### src/rtl/id_operand_fetch_if.sv
// ID-to-ID/EX handshake bundle: instruction fields entering decode and the
// resolved operands leaving the ID/EX pipeline register.
interface id_operand_fetch_if #(
  parameter int XLEN = 32
) ();

  logic            in_valid;
  logic            in_ready;
  logic [XLEN-1:0] in_pc;
  logic [4:0]      in_rs1;
  logic [4:0]      in_rs2;
  logic            in_use1;
  logic            in_use2;
  logic [4:0]      in_rd;
  logic            in_rd_we;
  logic            in_is_load;
  logic [XLEN-1:0] in_imm;

  logic            out_valid;
  logic            out_ready;
  logic [XLEN-1:0] out_pc;
  logic [XLEN-1:0] out_op1;
  logic [XLEN-1:0] out_op2;
  logic [XLEN-1:0] out_imm;
  logic [4:0]      out_rd;
  logic            out_rd_we;
  logic            out_is_load;

  // master is the pipeline around the block; slave is the operand-fetch stage
  modport master (
    output in_valid, in_pc, in_rs1, in_rs2, in_use1, in_use2,
           in_rd, in_rd_we, in_is_load, in_imm, out_ready,
    input  in_ready, out_valid, out_pc, out_op1, out_op2, out_imm,
           out_rd, out_rd_we, out_is_load
  );

  modport slave (
    input  in_valid, in_pc, in_rs1, in_rs2, in_use1, in_use2,
           in_rd, in_rd_we, in_is_load, in_imm, out_ready,
    output in_ready, out_valid, out_pc, out_op1, out_op2, out_imm,
           out_rd, out_rd_we, out_is_load
  );

endinterface

### src/rtl/id_operand_fetch.sv
// Decode-stage operand reader: register-file read, EX/MEM/WB bypass,
// load-use bubble insertion and the ID/EX pipeline register.
module id_operand_fetch #(
  parameter int XLEN  = 32,
  parameter int CNT_W = 16
) (
  input  logic             clk,
  input  logic             rst_n,
  id_operand_fetch_if.slave bus,
  output logic [4:0]       rf_rR1,
  output logic [4:0]       rf_rR2,
  input  logic [XLEN-1:0]  rf_rD1,
  input  logic [XLEN-1:0]  rf_rD2,
  input  logic             ex_we,
  input  logic             ex_is_load,
  input  logic [4:0]       ex_wR,
  input  logic [XLEN-1:0]  ex_value,
  input  logic             mem_we,
  input  logic [4:0]       mem_wR,
  input  logic [XLEN-1:0]  mem_value,
  input  logic             wb_we,
  input  logic [4:0]       wb_wR,
  input  logic [XLEN-1:0]  wb_value,
  input  logic             flush,
  output logic [CNT_W-1:0] stall_cnt
);

  logic            valid_q;
  logic [XLEN-1:0] pc_q;
  logic [XLEN-1:0] op1_q;
  logic [XLEN-1:0] op2_q;
  logic [XLEN-1:0] imm_q;
  logic [4:0]      rd_q;
  logic            rd_we_q;
  logic            is_load_q;

  logic [XLEN-1:0] op1;
  logic [XLEN-1:0] op2;
  logic            ex_fwd_ok;
  logic            load_use;
  logic            adv;

  assign rf_rR1 = bus.in_rs1;
  assign rf_rR2 = bus.in_rs2;

  // A load in EX has no data yet, so it never bypasses; it stalls instead.
  assign ex_fwd_ok = ex_we && !ex_is_load;

  always_comb begin
    op1 = rf_rD1;
    if (bus.in_rs1 != 5'd0) begin
      if (ex_fwd_ok && ex_wR == bus.in_rs1)
        op1 = ex_value;
      else if (mem_we && mem_wR == bus.in_rs1)
        op1 = mem_value;
      else if (wb_we && wb_wR == bus.in_rs1)
        op1 = wb_value;
    end
  end

  always_comb begin
    op2 = rf_rD2;
    if (bus.in_rs2 != 5'd0) begin
      if (ex_fwd_ok && ex_wR == bus.in_rs2)
        op2 = ex_value;
      else if (mem_we && mem_wR == bus.in_rs2)
        op2 = mem_value;
      else if (wb_we && wb_wR == bus.in_rs2)
        op2 = wb_value;
    end
  end

  assign load_use = bus.in_valid && ex_we && ex_is_load && (ex_wR != 5'd0) &&
                    ((bus.in_use1 && ex_wR == bus.in_rs1) ||
                     (bus.in_use2 && ex_wR == bus.in_rs2));

  assign adv          = !valid_q || bus.out_ready;
  assign bus.in_ready = adv && !load_use && !flush;

  // Data fields are cleared only by reset; a bubble or flush just drops valid.
  always_ff @(posedge clk or negedge rst_n) begin
    if (!rst_n) begin
      valid_q   <= 1'b0;
      pc_q      <= '0;
      op1_q     <= '0;
      op2_q     <= '0;
      imm_q     <= '0;
      rd_q      <= '0;
      rd_we_q   <= 1'b0;
      is_load_q <= 1'b0;
      stall_cnt <= '0;
    end else if (flush) begin
      valid_q <= 1'b0;
    end else if (adv) begin
      if (load_use) begin
        valid_q <= 1'b0;
        if (stall_cnt != {CNT_W{1'b1}})
          stall_cnt <= stall_cnt + CNT_W'(1);
      end else if (bus.in_valid) begin
        valid_q   <= 1'b1;
        pc_q      <= bus.in_pc;
        op1_q     <= op1;
        op2_q     <= op2;
        imm_q     <= bus.in_imm;
        rd_q      <= bus.in_rd;
        rd_we_q   <= bus.in_rd_we;
        is_load_q <= bus.in_is_load;
      end else begin
        valid_q <= 1'b0;
      end
    end
  end

  assign bus.out_valid   = valid_q;
  assign bus.out_pc      = pc_q;
  assign bus.out_op1     = op1_q;
  assign bus.out_op2     = op2_q;
  assign bus.out_imm     = imm_q;
  assign bus.out_rd      = rd_q;
  assign bus.out_rd_we   = rd_we_q;
  assign bus.out_is_load = is_load_q;

endmodule

### src/flat_wrapper.sv
// flat-port wrapper written by rule: the top's interface ports become plain ports
module id_operand_fetch_flat 
#(
  parameter int XLEN  = 32,
  parameter int CNT_W = 16
)
  (clk, rst_n, rf_rR1, rf_rR2, rf_rD1, rf_rD2, ex_we, ex_is_load, ex_wR, ex_value, mem_we, mem_wR, mem_value, wb_we, wb_wR, wb_value, flush, stall_cnt, bus_in_valid, bus_in_pc, bus_in_rs1, bus_in_rs2, bus_in_use1, bus_in_use2, bus_in_rd, bus_in_rd_we, bus_in_is_load, bus_in_imm, bus_out_ready, bus_in_ready, bus_out_valid, bus_out_pc, bus_out_op1, bus_out_op2, bus_out_imm, bus_out_rd, bus_out_rd_we, bus_out_is_load);
  id_operand_fetch_if #(.XLEN(XLEN)) bus_i ();
  input  logic clk;
  input  logic rst_n;
  output logic [4:0] rf_rR1;
  output logic [4:0] rf_rR2;
  input  logic [XLEN-1:0] rf_rD1;
  input  logic [XLEN-1:0] rf_rD2;
  input  logic ex_we;
  input  logic ex_is_load;
  input  logic [4:0] ex_wR;
  input  logic [XLEN-1:0] ex_value;
  input  logic mem_we;
  input  logic [4:0] mem_wR;
  input  logic [XLEN-1:0] mem_value;
  input  logic wb_we;
  input  logic [4:0] wb_wR;
  input  logic [XLEN-1:0] wb_value;
  input  logic flush;
  output logic [CNT_W-1:0] stall_cnt;
  input wire logic [$bits(bus_i.in_valid)-1:0] bus_in_valid;
  input wire logic [$bits(bus_i.in_pc)-1:0] bus_in_pc;
  input wire logic [$bits(bus_i.in_rs1)-1:0] bus_in_rs1;
  input wire logic [$bits(bus_i.in_rs2)-1:0] bus_in_rs2;
  input wire logic [$bits(bus_i.in_use1)-1:0] bus_in_use1;
  input wire logic [$bits(bus_i.in_use2)-1:0] bus_in_use2;
  input wire logic [$bits(bus_i.in_rd)-1:0] bus_in_rd;
  input wire logic [$bits(bus_i.in_rd_we)-1:0] bus_in_rd_we;
  input wire logic [$bits(bus_i.in_is_load)-1:0] bus_in_is_load;
  input wire logic [$bits(bus_i.in_imm)-1:0] bus_in_imm;
  input wire logic [$bits(bus_i.out_ready)-1:0] bus_out_ready;
  output wire logic [$bits(bus_i.in_ready)-1:0] bus_in_ready;
  output wire logic [$bits(bus_i.out_valid)-1:0] bus_out_valid;
  output wire logic [$bits(bus_i.out_pc)-1:0] bus_out_pc;
  output wire logic [$bits(bus_i.out_op1)-1:0] bus_out_op1;
  output wire logic [$bits(bus_i.out_op2)-1:0] bus_out_op2;
  output wire logic [$bits(bus_i.out_imm)-1:0] bus_out_imm;
  output wire logic [$bits(bus_i.out_rd)-1:0] bus_out_rd;
  output wire logic [$bits(bus_i.out_rd_we)-1:0] bus_out_rd_we;
  output wire logic [$bits(bus_i.out_is_load)-1:0] bus_out_is_load;
  assign bus_i.in_valid = bus_in_valid;
  assign bus_i.in_pc = bus_in_pc;
  assign bus_i.in_rs1 = bus_in_rs1;
  assign bus_i.in_rs2 = bus_in_rs2;
  assign bus_i.in_use1 = bus_in_use1;
  assign bus_i.in_use2 = bus_in_use2;
  assign bus_i.in_rd = bus_in_rd;
  assign bus_i.in_rd_we = bus_in_rd_we;
  assign bus_i.in_is_load = bus_in_is_load;
  assign bus_i.in_imm = bus_in_imm;
  assign bus_i.out_ready = bus_out_ready;
  assign bus_in_ready = bus_i.in_ready;
  assign bus_out_valid = bus_i.out_valid;
  assign bus_out_pc = bus_i.out_pc;
  assign bus_out_op1 = bus_i.out_op1;
  assign bus_out_op2 = bus_i.out_op2;
  assign bus_out_imm = bus_i.out_imm;
  assign bus_out_rd = bus_i.out_rd;
  assign bus_out_rd_we = bus_i.out_rd_we;
  assign bus_out_is_load = bus_i.out_is_load;
  id_operand_fetch #(.XLEN(XLEN), .CNT_W(CNT_W)) u_core (.clk(clk), .rst_n(rst_n), .bus(bus_i), .rf_rR1(rf_rR1), .rf_rR2(rf_rR2), .rf_rD1(rf_rD1), .rf_rD2(rf_rD2), .ex_we(ex_we), .ex_is_load(ex_is_load), .ex_wR(ex_wR), .ex_value(ex_value), .mem_we(mem_we), .mem_wR(mem_wR), .mem_value(mem_value), .wb_we(wb_we), .wb_wR(wb_wR), .wb_value(wb_value), .flush(flush), .stall_cnt(stall_cnt));
endmodule
### config.mk
export PLATFORM = asap7
export DESIGN_NAME = id_operand_fetch_flat
export DESIGN_NICKNAME = d
export VERILOG_FILES = /design/src/rtl/id_operand_fetch_if.sv /design/src/rtl/id_operand_fetch.sv /design/src/flat_wrapper.sv
export SDC_FILE = /design/constraint.sdc
export NUM_CORES = 1
export LEC_CHECK = 0
export ABC_AREA = 1
export BUFFER_PORTS_ARGS = -buffer_cell BUFx3_ASAP7_75t_R
export CAP_MARGIN = 25
export CORE_ASPECT_RATIO = 0.8
export CORE_MARGIN = 1.5
export CORE_UTILIZATION = 50
export CORNER = TC
export CTS_BUF_LIST = BUFx16f_ASAP7_75t_R
export DETAILED_ROUTE_END_ITERATION = 10
export PLACE_DENSITY = 0.78
export SYNTH_ARGS = -nofsm -noshare
export SYNTH_HDL_FRONTEND = slang
export SYNTH_SLANG_ARGS = --single-unit
### constraint.sdc
# times in ps, capacitances in fF
create_clock -name clk -period 330 [get_ports clk]
set_input_delay 49.5 -clock clk [delete_from_list [all_inputs] [get_ports clk]]
set_output_delay 49.5 -clock clk [all_outputs]
set_load 0.5 [all_outputs]
==> results of run 1 <==
[area by class of cell]
class | count | area, um^2 | share of cell area [%]
multi-input cells | 987 | 110 | 45.2
flip-flops and latches | 152 | 57.6 | 23.7
repair buffers | 505 | 47.3 | 19.4
inverters | 263 | 11.6 | 4.76
tie cells | 152 | 6.65 | 2.73
clock buffers | 17 | 5.45 | 2.24
well taps | 126 | 3.67 | 1.51
clock inverters | 13 | 1.24 | 0.509
[kinds of logic (layout without fill, tap and decap cells)]
logic type,count (synthesis),in the layout
compound gates,487,487
simple gates,456,456
buf+inv,379,798
flops,152,152
xor+xnor,44,44
other cells,1,152
[stage by stage]
stage | hold slack [ps] | total power, mW | cells | area (um^2)
2_1_floorplan | 28.3 | 0.998 | 1670 | 195
3_3_place_gp | 57.3 | 1.29 | 2181 | 237
3_5_place_dp | 57.9 | 1.30 | 2181 | 237
4_1_cts | 1.02 | 1.92 | 2211 | 243
5_1_grt | 0.953 | 1.97 | 2215 | 244
6_report | 6.36 | 1.91 | 2215 | 244
[layer usage]
layer	vias up	global-route usage (%)	wire [um]
M6	0	0	0
M5	0	3.74	294
M2	8368	30.6	1970
M4	269	6.08	847
M3	1329	23.9	2410
M7	-	0	0
M1	5730	-	-
[power by group]
part           internal [mW]  total [mW]  switching [mW]
logic                  0.308       0.660           0.352
clock network          0.367       0.623           0.256
registers              0.581       0.627          0.0461
total                   1.26        1.91           0.654
[registers in the layout (all words and copies together), names as in the netlist]
| name | cells |
|---|---|
| u_core.bus.out_op2 | 32 |
| u_core.stall_cnt | 16 |
| u_core.bus.out_rd | 5 |
| u_core.bus.out_op1 | 32 |
| u_core.bus.out_valid | 1 |
| u_core.bus.out_imm | 32 |
| u_core.bus.out_pc | 32 |
| u_core.bus.out_is_load | 1 |
| u_core.bus.out_rd_we | 1 |
[cell usage after synthesis]
cell and n:
OAI21x1_ASAP7_75t_R 156, AOI21x1_ASAP7_75t_R 328, XNOR2x1_ASAP7_75t_R 2, BUFx4_ASAP7_75t_R 2, BUFx4f_ASAP7_75t_R 13, BUFx2_ASAP7_75t_R 80, AND2x2_ASAP7_75t_R 66, OA21x2_ASAP7_75t_R 2
NOR3x2_ASAP7_75t_R 1, NAND3x1_ASAP7_75t_R 8, AO21x1_ASAP7_75t_R 1, AND4x1_ASAP7_75t_R 1, XNOR2x2_ASAP7_75t_R 27, NOR3x1_ASAP7_75t_R 66, INVx2_ASAP7_75t_R 4, DFFASRHQNx1_ASAP7_75t_R 152
NAND2x1_ASAP7_75t_R 77, INVx1_ASAP7_75t_R 259, NOR2x2_ASAP7_75t_R 2, NOR2x1_ASAP7_75t_R 217, OR5x1_ASAP7_75t_R 2, BUFx6f_ASAP7_75t_R 3, OR3x1_ASAP7_75t_R 2, AND3x1_ASAP7_75t_R 9
NAND3x2_ASAP7_75t_R 2, OR2x2_ASAP7_75t_R 1, XOR2x2_ASAP7_75t_R 15, NAND2x2_ASAP7_75t_R 2, BUFx3_ASAP7_75t_R 18, TIEHIx1_ASAP7_75t_R 1
[worst max path at each step]
stage / startpoint / to / slack [ps] / depth (start not counted)
3_5_place_dp: bus_in_rs2[0] / u_core.bus.out_imm[13]$_DFFE_PN0P_ / -2 / 11
3_3_place_gp: bus_in_rs2[1] / u_core.bus.out_imm[19]$_DFFE_PN0P_ / 4 / 11
6_report: u_core.stall_cnt[3]$_DFFE_PN0P_ / u_core.stall_cnt[6]$_DFFE_PN0P_ / 10 / 9
5_1_grt: u_core.stall_cnt[3]$_DFFE_PN0P_ / u_core.stall_cnt[6]$_DFFE_PN0P_ / -0.4 / 9
4_1_cts: u_core.bus.out_valid$_DFFE_PN0P_ / bus_in_ready / 5 / 5
2_1_floorplan: u_core.stall_cnt[0]$_DFFE_PN0P_ / u_core.stall_cnt[10]$_DFFE_PN0P_ / 21 / 9
==> key figures, run 1 <==
Synthesis
  • Dominant combinational cell family by area after synthesis: compound AO/OA/AOI/OAI gates
  • Total standard cell area after synthesis: 189 um^2
  • Area share of the leading cell type in the synthesized netlist: 30.5%
  • Post-synthesis sequential element count: 152
  • Largest area contributor in the netlist: DFFASRHQNx1_ASAP7_75t_R
  • Synthesized-area fraction occupied by ao, oa, aoi and oai cells: 30.1%
  • Yosys warnings: 1
  • Simple logic cell fraction of the synthesized area: 24.5%
  • Synthesized netlist cell count: 1519
  • Share of the synthesized netlist area taken by xor and xnor gates: 3.75%
  • Top cells by area, synth: DFFASRHQNx1_ASAP7_75t_R 31%, AOI21x1_ASAP7_75t_R 20%, NOR2x1_ASAP7_75t_R 10%
  • Area share of fa/ha/maj cells after synthesis: 0%
  • Mean instance size in the synthesized netlist: 0.124 um^2
  • Cell variety after synth: 30
  • Sequential area share after synthesis: 30.5%

Min path
  • Class of the tightest hold or removal check: in2async

Placement
  • Post-placement worst setup slack: -2.17 ps
  • Buffers added on ports: 429
  • Last weighted congestion value of the routability-driven placer: 0.583
  • HPWL reported at the end of detailed placement: 4450 um

Floorplanning
  • Cell row count: 63
  • Placeable core area: 369 um^2
  • Initial core utilization: 51.1%
  • Boundary pin count: 430
  • Die Y: 20.4 um
  • Overall die area: 504 um^2
  • Width of the chip: 24.7 um

Drt
  • Wire length reported by the detailed router: 5520 um
  • WL per Instance: 2.49 um
  • First-pass DRT Iterations: 4
  • Antenna Nets Post-Route: 0
  • Routed vias/inst: 7.09
  • Number of violations reported at the end of detailed-routing iteration 0: 169
  • Via total after detailed routing: 15700
  • DRC violations left: 0

CTS
  • Maximum count of clock buffers along a single path: 2
  • Cell at the root of the clock tree: BUFx16f_ASAP7_75t_R
  • Number of gates resized after CTS: 0
  • Clock buffer count from CTS: 17
  • Post-CTS clock slew at the launch and capture registers of the worst setup and hold paths: 14 ps
  • Post CTS Setup Buffer Count: 0
  • Number of sinks driven by the clock tree: 152
  • Insertion delay to the later sink of the worst-skew pair: 62 ps
  • Number of H-tree levels: 4
  • Count of hold buffers inserted by post-cts repair: 0
  • TritonCTS clock tree: built

Flow run
  • Total of max-cap violations: 0

Pwr
  • Worst IR Drop VDD: 0.00818 V
  • Pwr/cell area: 7840 nW/um^2
  • Leakage Power: 194 nW

Finish
  • Highest-count cells in the layout ignoring fill and taps: 466 x BUFx3_ASAP7_75t_R, 328 x AOI21x1_ASAP7_75t_R, 257 x INVx1_ASAP7_75t_R, 217 x NOR2x1_ASAP7_75t_R, 156 x OAI21x1_ASAP7_75t_R
  • Fillcell total: 1919
  • Layout overhead on the synthesized area: 29.0%
  • Most common cell after layout, fill and taps aside: BUFx3_ASAP7_75t_R
  • Utilization after layout: 66.0%
  • Fraction of final layout cells with drive strength greater than 1: 31.5%
  • Net count of the finished layout: 2345
  • Total inserted antenna cells: 0

STA
  • Final TNS setup: 0 ps
  • Tightest Pin Transition: 212 ps
  • Post-Route Skew: 8.04 ps
  • Worst slew margin relative to its limit: 33.8%
  • Final period demand of the worst path: 320 ps
  • Final setup violating endpoints: 0
  • Hold Vio Cnt, Final: 0
  • Final Cycle Share: 96.9%
  • Final setup margin: 10.2 ps
  • Pins Over Slew Limit: 0
  • Peak Freq: 3130 MHz

Worst setup path
  • Dominant delay contributor by cell family on the critical path: simple AND/OR/NAND/NOR gates
  • Worst flop-to-flop path endpoint: u_core.stall_cnt[6]$_DFFE_PN0P_
  • Number of buffers and inverters on the critical path: 1
  • Crit path arrival time: 358 ps
  • Cells along the critical path: NOR2x1, NAND3x2, NOR3x2, NAND3x1, NOR2x1, NAND2x1, NAND2x1, BUFx3, OAI21x1
  • Reg2Reg Depth: 9
  • Crit path max-delay cell type: DFFASRHQNx1_ASAP7_75t_R
  • Category of the worst setup path capture point: register
  • Critical R2R Launch: u_core.stall_cnt[3]$_DFFE_PN0P_
  • Largest stage delay, worst path: 68 ps
  • Category of the critical setup timing path: reg2reg
  • Kind of launch point of the worst setup path: register
  • Slack of the worst reg-to-reg path: 10 ps
  • Required time of the worst setup path: 368 ps
  • Largest fanout of any net on the critical path: 9

Global routing
  • Global-route wire length before repair: 8280 um
  • Via count of the first global-routing pass: 14200
  • Gr ovfl total: 0
  • Maximum number of pins on one net before global-route repair: 65
  • GRT Resource Usage Total: 13.1%

Run status
  • Result of the run: finished clean
Power figures use the tool's default switching activity.
==> run 2: changes to the inputs <==
==> constraint.sdc (replaced) <==
# times in ps, capacitances in fF
create_clock -name clk -period 380 [get_ports clk]
set_input_delay 57 -clock clk [delete_from_list [all_inputs] [get_ports clk]]
set_output_delay 57 -clock clk [all_outputs]
set_load 0.5 [all_outputs]
==> run 2 against run 1 <==
  * Critical path depth up 1
  * Core utilization down 0.95 points
  * The run now ends with hold timing unresolved
  * Combinational power down 14%
  * First-iteration DRC count up 57%
  * Global-route usage up 0.17 points
  * Sequential power down 13%
==> key figures, run 2 (synthesis results as in run 1) <==
Run status
  • Result of the run: finished, violations left
  • Failing checks: hold timing

Pwr
  • Pwr/cell area: 6880 nW/um^2
  • Leakage Power: 187 nW
  • Worst IR Drop VDD: 0.00710 V

STA
  • Worst slew margin relative to its limit: 30.7%
  • Final setup margin: 47.8 ps
  • Tightest Pin Transition: 222 ps
  • Final period demand of the worst path: 332 ps
  • Final TNS setup: 0 ps
  • Hold Vio Cnt, Final: 1
  • RSZ-0062 raised after global routing: false
  • Peak Freq: 3010 MHz
  • Post-Route Skew: 11.8 ps
  • Smallest hold slack: -0.856 ps
  • Pins Over Slew Limit: 0
  • Final Cycle Share: 87.4%
  • Final setup violating endpoints: 0

Floorplanning
  • Boundary pin count: 430
  • Die Y: 20.4 um
  • Placeable core area: 369 um^2
  • Initial core utilization: 51.1%
  • Width of the chip: 24.7 um
  • Overall die area: 504 um^2
  • Cell row count: 63

Drt
  • DRC violations left: 0
  • Antenna Nets Post-Route: 0
  • Sum of M3 wire segment lengths after detailed routing: 2470 um
  • Length of routed wiring on M2: 1910 um
  • Via total after detailed routing: 15700
  • Number of violations reported at the end of detailed-routing iteration 0: 266
  • Wire length reported by the detailed router: 5590 um
  • Routed length on M4: 871 um
  • First-pass DRT Iterations: 4
  • Routed vias/inst: 7.15
  • WL per Instance: 2.55 um

Worst setup path
  • Category of the worst setup path capture point: register
  • Category of the critical setup timing path: in2reg
  • Required time of the worst setup path: 410 ps
  • Crit path arrival time: 362 ps
  • Kind of launch point of the worst setup path: primary input
  • Largest fanout of any net on the critical path: 64

CTS
  • Insertion delay to the later sink of the worst-skew pair: 66 ps
  • Cell at the root of the clock tree: BUFx16f_ASAP7_75t_R
  • Post-CTS clock slew at the launch and capture registers of the worst setup and hold paths: 13 ps
  • Post CTS Setup Buffer Count: 0
  • Count of hold buffers inserted by post-cts repair: 0
  • Number of gates resized after CTS: 0
  • TritonCTS clock tree: built
  • Number of sinks driven by the clock tree: 152
  • Number of H-tree levels: 4
  • Clock buffer count from CTS: 17
  • Maximum count of clock buffers along a single path: 2

Placement
  • Post-placement worst setup slack: 27.7 ps
  • Last weighted congestion value of the routability-driven placer: 0.579
  • HPWL reported at the end of detailed placement: 4390 um
  • Buffers added on ports: 429

Finish
  • Net count of the finished layout: 2319
  • Layout overhead on the synthesized area: 27.1%
  • Utilization after layout: 65.0%
  • Total inserted antenna cells: 0
  • Fraction of final layout cells with drive strength greater than 1: 30.6%
  • Highest-count cells in the layout ignoring fill and taps: 454 x BUFx3_ASAP7_75t_R, 328 x AOI21x1_ASAP7_75t_R, 259 x INVx1_ASAP7_75t_R, 217 x NOR2x1_ASAP7_75t_R, 156 x OAI21x1_ASAP7_75t_R
  • Most common cell after layout, fill and taps aside: BUFx3_ASAP7_75t_R

Min path
  • Class of the tightest hold or removal check: in2async

Global routing
  • Global-route wire length before repair: 8360 um
  • GRT Resource Usage Total: 13.2%
  • Maximum number of pins on one net before global-route repair: 65
  • Gr ovfl total: 0
  • Via count of the first global-routing pass: 14400

Flow run
  • Total of max-cap violations: 0
==> run 2: cell count changes in the layout (fill, tap and decap cells not counted) <==
cell                delta
BUFx6f_ASAP7_75t_R    -14
BUFx10_ASAP7_75t_R     +2
INVx3_ASAP7_75t_R      +1
INVx1_ASAP7_75t_R      +2
INVx2_ASAP7_75t_R      -2
BUFx3_ASAP7_75t_R     -12
BUFx24_ASAP7_75t_R     -2
==> run 2: layer usage <==
| layer | up-vias | part of all wire, % | global-route usage (%) |
|---|---|---|---|
| M4 | 270 | 16 | 5.73 |
| M7 | - | 0 | 0 |
| M6 | 0 | 0 | 0 |
| M1 | 5678 | - | - |
| M2 | 8341 | 34 | 30.4 |
| M3 | 1367 | 44 | 24.7 |
| M5 | 0 | 5.8 | 4.30 |
==> run 2: final timing paths <==
check / start / cells after the start / endpoint / slack (ps)
max: bus_in_rs2[0] / 10 / u_core.bus.out_imm[30]$_DFFE_PN0P_ / 48
min in group clk: bus_in_pc[29] / 3 / u_core.bus.out_pc[29]$_DFFE_PN0P_ / 10
max reg2reg: u_core.bus.out_valid$_DFFE_PN0P_ / 5 / u_core.bus.out_imm[30]$_DFFE_PN0P_ / 48
min: rst_n / 1 / u_core.bus.out_pc[29]$_DFFE_PN0P_ / -0.9
max in group asynchronous: rst_n / 2 / u_core.bus.out_imm[7]$_DFFE_PN0P_ / 226
min reg2reg: u_core.bus.out_rd[1]$_DFFE_PN0P_ / 1 / u_core.bus.out_rd[1]$_DFFE_PN0P_ / 57
==> run 2: layout make-up <==
class	count	area [um^2]
fill	1899	129
multi-input combinational	987	110
sequential	152	57.6
timing repair buffer	479	43.8
inverter	263	11.6
tie	152	6.65
clock buffer	17	5.45
tap	126	3.67
clock inverter	14	1.28
==> run 2: power breakdown <==
group / internal (mW) / switching (mW) / total, mW
Combinational: 0.260 / 0.305 / 0.565
Sequential: 0.504 / 0.0395 / 0.544
Clock: 0.320 / 0.223 / 0.543
Total: 1.08 / 0.568 / 1.65
==> run 2: worst max-delay path, cell delays in order <==
cell                 delay [ps]
BUFx3_ASAP7_75t_R            20
XNOR2x1_ASAP7_75t_R          24
AND2x2_ASAP7_75t_R           26
INVx1_ASAP7_75t_R            12
NOR3x1_ASAP7_75t_R           15
OAI21x1_ASAP7_75t_R          21
NAND3x2_ASAP7_75t_R          32
BUFx24_ASAP7_75t_R           37
NOR2x1_ASAP7_75t_R           36
AOI21x1_ASAP7_75t_R          21
==> run 2: stage by stage <==
step,cell area (um^2),total power [mW],instances
2_1_floorplan,195,0.867,1670
3_3_place_gp,233,1.11,2159
3_5_place_dp,233,1.12,2159
4_1_cts,240,1.66,2190
5_1_grt,240,1.70,2190
6_report,240,1.65,2190
==> run 3: changes to the inputs <==
--- a/config.mk
+++ b/config.mk
@@ -8,12 +8,12 @@
 export ABC_AREA = 1
 export BUFFER_PORTS_ARGS = -buffer_cell BUFx3_ASAP7_75t_R
 export CAP_MARGIN = 25
-export CORE_ASPECT_RATIO = 0.8
 export CORE_MARGIN = 1.5
 export CORE_UTILIZATION = 50
 export CORNER = TC
 export CTS_BUF_LIST = BUFx16f_ASAP7_75t_R
 export DETAILED_ROUTE_END_ITERATION = 10
+export GPL_ROUTABILITY_DRIVEN = 1
 export PLACE_DENSITY = 0.78
 export SYNTH_ARGS = -nofsm -noshare
 export SYNTH_HDL_FRONTEND = slang
==> run 3 against run 2 <==
  * The run now ends clean
  * Register-to-register slack about the same
  * Clock power increased by 7.4%
  * Die area decreased by 0.15%
  * Critical endpoint is now u_core.stall_cnt[5]$_DFFE_PN0P_
  * Highest routed layer is now M6
==> key figures, run 3 (synthesis results as in run 1) <==
Worst setup path
  • Kind of launch point of the worst setup path: register
  • Category of the worst setup path capture point: register
  • Category of the critical setup timing path: reg2reg
  • Crit path max-delay cell type: DFFASRHQNx1_ASAP7_75t_R
  • Crit path from: u_core.stall_cnt[0]$_DFFE_PN0P_
  • Dominant delay contributor by cell family on the critical path: simple AND/OR/NAND/NOR gates
  • Largest stage delay, worst path: 78 ps
  • Cells along the critical path: NOR2x2, NAND3x2, NOR3x2, NAND3x1, NOR2x1, NAND2x1, NAND2x1, BUFx3, OAI21x1
  • Critical R2R Launch: u_core.stall_cnt[0]$_DFFE_PN0P_
  • Reg2Reg Depth: 9
  • Worst flop-to-flop path endpoint: u_core.stall_cnt[5]$_DFFE_PN0P_
  • Number of buffers and inverters on the critical path: 1
  • Largest fanout of any net on the critical path: 8
  • Crit path arrival time: 373 ps
  • Worst path most repeated cell: NAND2x1_ASAP7_75t_R
  • Required time of the worst setup path: 422 ps
  • Slack of the worst reg-to-reg path: 48 ps

STA
  • Hold Vio Cnt, Final: 0
  • Worst slew margin relative to its limit: 31.4%
  • Final period demand of the worst path: 332 ps
  • Final Cycle Share: 87.2%
  • Final TNS setup: 0 ps
  • Pins Over Slew Limit: 0
  • Tightest Pin Transition: 220 ps
  • Peak Freq: 3020 MHz
  • Final setup violating endpoints: 0
  • RSZ-0062 raised after global routing: false
  • Post-Route Skew: 8.99 ps

Floorplanning
  • Cell row count: 71
  • Boundary pin count: 430
  • Width of the chip: 22.4 um
  • Die Y: 22.4 um
  • Overall die area: 503 um^2
  • Initial core utilization: 50.8%
  • Placeable core area: 372 um^2

CTS
  • Clock buffer count from CTS: 17
  • Insertion delay to the later sink of the worst-skew pair: 64 ps
  • Count of hold buffers inserted by post-cts repair: 0
  • Post CTS Setup Buffer Count: 0
  • TritonCTS clock tree: built
  • Number of gates resized after CTS: 0
  • Cell at the root of the clock tree: BUFx16f_ASAP7_75t_R
  • Maximum count of clock buffers along a single path: 2
  • Number of H-tree levels: 4
  • Number of sinks driven by the clock tree: 152
  • Post-CTS clock slew at the launch and capture registers of the worst setup and hold paths: 13 ps

Min path
  • Beginning of the worst hold path: bus_in_imm[8]
  • Depth of the worst hold-timing path: 3
  • Class of the tightest hold or removal check: in2reg
  • WHS Endpoint: u_core.bus.out_imm[8]$_DFFE_PN0P_

Pwr
  • Worst IR Drop VDD: 0.00393 V
  • Internal power summed over all cells: 1.10 mW
  • Power after layout: 1.69 mW
  • Combinational Power Share: 33.2%
  • Sw power: 592 uW
  • Pwr/cell area: 6950 nW/um^2
  • Relative contribution of sequential cells to total power: 32.2%
  • Fraction of power spent switching nets: 35.1%
  • Share of power burned in the clock network: 34.5%
  • Leakage Power: 189 nW

Drt
  • Via total after detailed routing: 15300
  • Wire length reported by the detailed router: 5450 um
  • Number of violations reported at the end of detailed-routing iteration 0: 243
  • DR top layer: M6
  • Routed length on M4: 831 um
  • Length of routed wiring on M2: 1830 um
  • Sum of M3 wire segment lengths after detailed routing: 2560 um
  • WL per Instance: 2.46 um
  • Routed vias/inst: 6.93
  • First-pass DRT Iterations: 4
  • DRC violations left: 0
  • Antenna Nets Post-Route: 0

Finish
  • Area of the multi-input gates: 110 um^2
  • Most common cell after layout, fill and taps aside: BUFx3_ASAP7_75t_R
  • Layout overhead on the synthesized area: 28.5%
  • Net count of the finished layout: 2327
  • Highest-count cells in the layout ignoring fill and taps: 459 x BUFx3_ASAP7_75t_R, 328 x AOI21x1_ASAP7_75t_R, 257 x INVx1_ASAP7_75t_R, 217 x NOR2x1_ASAP7_75t_R, 156 x OAI21x1_ASAP7_75t_R
  • Total inserted antenna cells: 0
  • Fraction of final layout cells with drive strength greater than 1: 31.0%
  • Utilization after layout: 65.3%
  • Register Area: 57.6 um^2
  • Fillcell total: 1971

Placement
  • Last weighted congestion value of the routability-driven placer: 0.579
  • HPWL reported at the end of detailed placement: 4370 um
  • Buffers added on ports: 429

Flow run
  • Total of max-cap violations: 0

Global routing
  • GRT Resource Usage Total: 13.0%
  • Global-route wire length before repair: 8290 um
  • Via count of the first global-routing pass: 14400
  • Maximum number of pins on one net before global-route repair: 68
  • Gr ovfl total: 0

Run status
  • Result of the run: finished clean
run 3: cell types whose count changed in the layout (fill, tap and decap cells not counted), sizes merged:
cell	change
INV	-4
BUF	+8
CKINVDC	+5
run 3: worst reg2reg max path, stage by stage (launching register included):
cell and delay, ps:
DFFASRHQNx1_ASAP7_75t_R 78, NOR2x2_ASAP7_75t_R 32, NAND3x2_ASAP7_75t_R 30, NOR3x2_ASAP7_75t_R 29
NAND3x1_ASAP7_75t_R 28, NOR2x1_ASAP7_75t_R 20, NAND2x1_ASAP7_75t_R 15, NAND2x1_ASAP7_75t_R 20
BUFx3_ASAP7_75t_R 36, OAI21x1_ASAP7_75t_R 21
run 3: how the worst max path moves through the flow:
| stage | endpoint | slack, ps | cells after the start |
|---|---|---|---|
| 2_1_floorplan | u_core.stall_cnt[10]$_DFFE_PN0P_ | 71 | 9 |
| 3_3_place_gp | u_core.bus.out_imm[16]$_DFFE_PN0P_ | 44 | 11 |
| 3_5_place_dp | u_core.bus.out_imm[16]$_DFFE_PN0P_ | 37 | 11 |
| 4_1_cts | u_core.stall_cnt[9]$_DFFE_PN0P_ | 51 | 9 |
| 5_1_grt | u_core.stall_cnt[5]$_DFFE_PN0P_ | 36 | 9 |
| 6_report | u_core.stall_cnt[5]$_DFFE_PN0P_ | 48 | 9 |
run 3: layout make-up:
class | instances | share of cell area [%]
inverter | 263 | 4.78
clock buffer | 17 | 2.25
tie | 152 | 2.74
tap | 142 | 1.71
sequential | 152 | 23.7
multi-input combinational | 987 | 45.3
clock inverter | 15 | 1.18
timing repair buffer | 487 | 18.3
run 3: power groups by stage:
stage | Sequential, mW | Clock, mW | Combinational [mW]
3_5_place_dp | 0.553 | 0 | 0.563
6_report | 0.544 | 0.583 | 0.561
4_1_cts | 0.544 | 0.587 | 0.565
3_3_place_gp | 0.551 | 0 | 0.558
5_1_grt | 0.548 | 0.604 | 0.592
2_1_floorplan | 0.547 | 0 | 0.320
run 3: routing by layer:
layer	vias to the layer above	global-route usage, %
M6	0	0
M1	5695	-
M7	-	0
M4	233	6.37
M3	1249	25.7
M5	2	3.20
M2	8170	28.4
run 3: per-stage QoR:
stage                     instance area, um^2  std cells  worst slack (ps)  hold slack [ps]
after global placement                    234       2183              43.7             57.3
final                                     243       2215              48.5             10.3
after floorplan                           195       1670              70.9             35.8
after global routing                      243       2215              35.6             10.2
after detailed placement                  234       2183              37.3             58.0
after CTS                                 243       2215              50.9             9.02
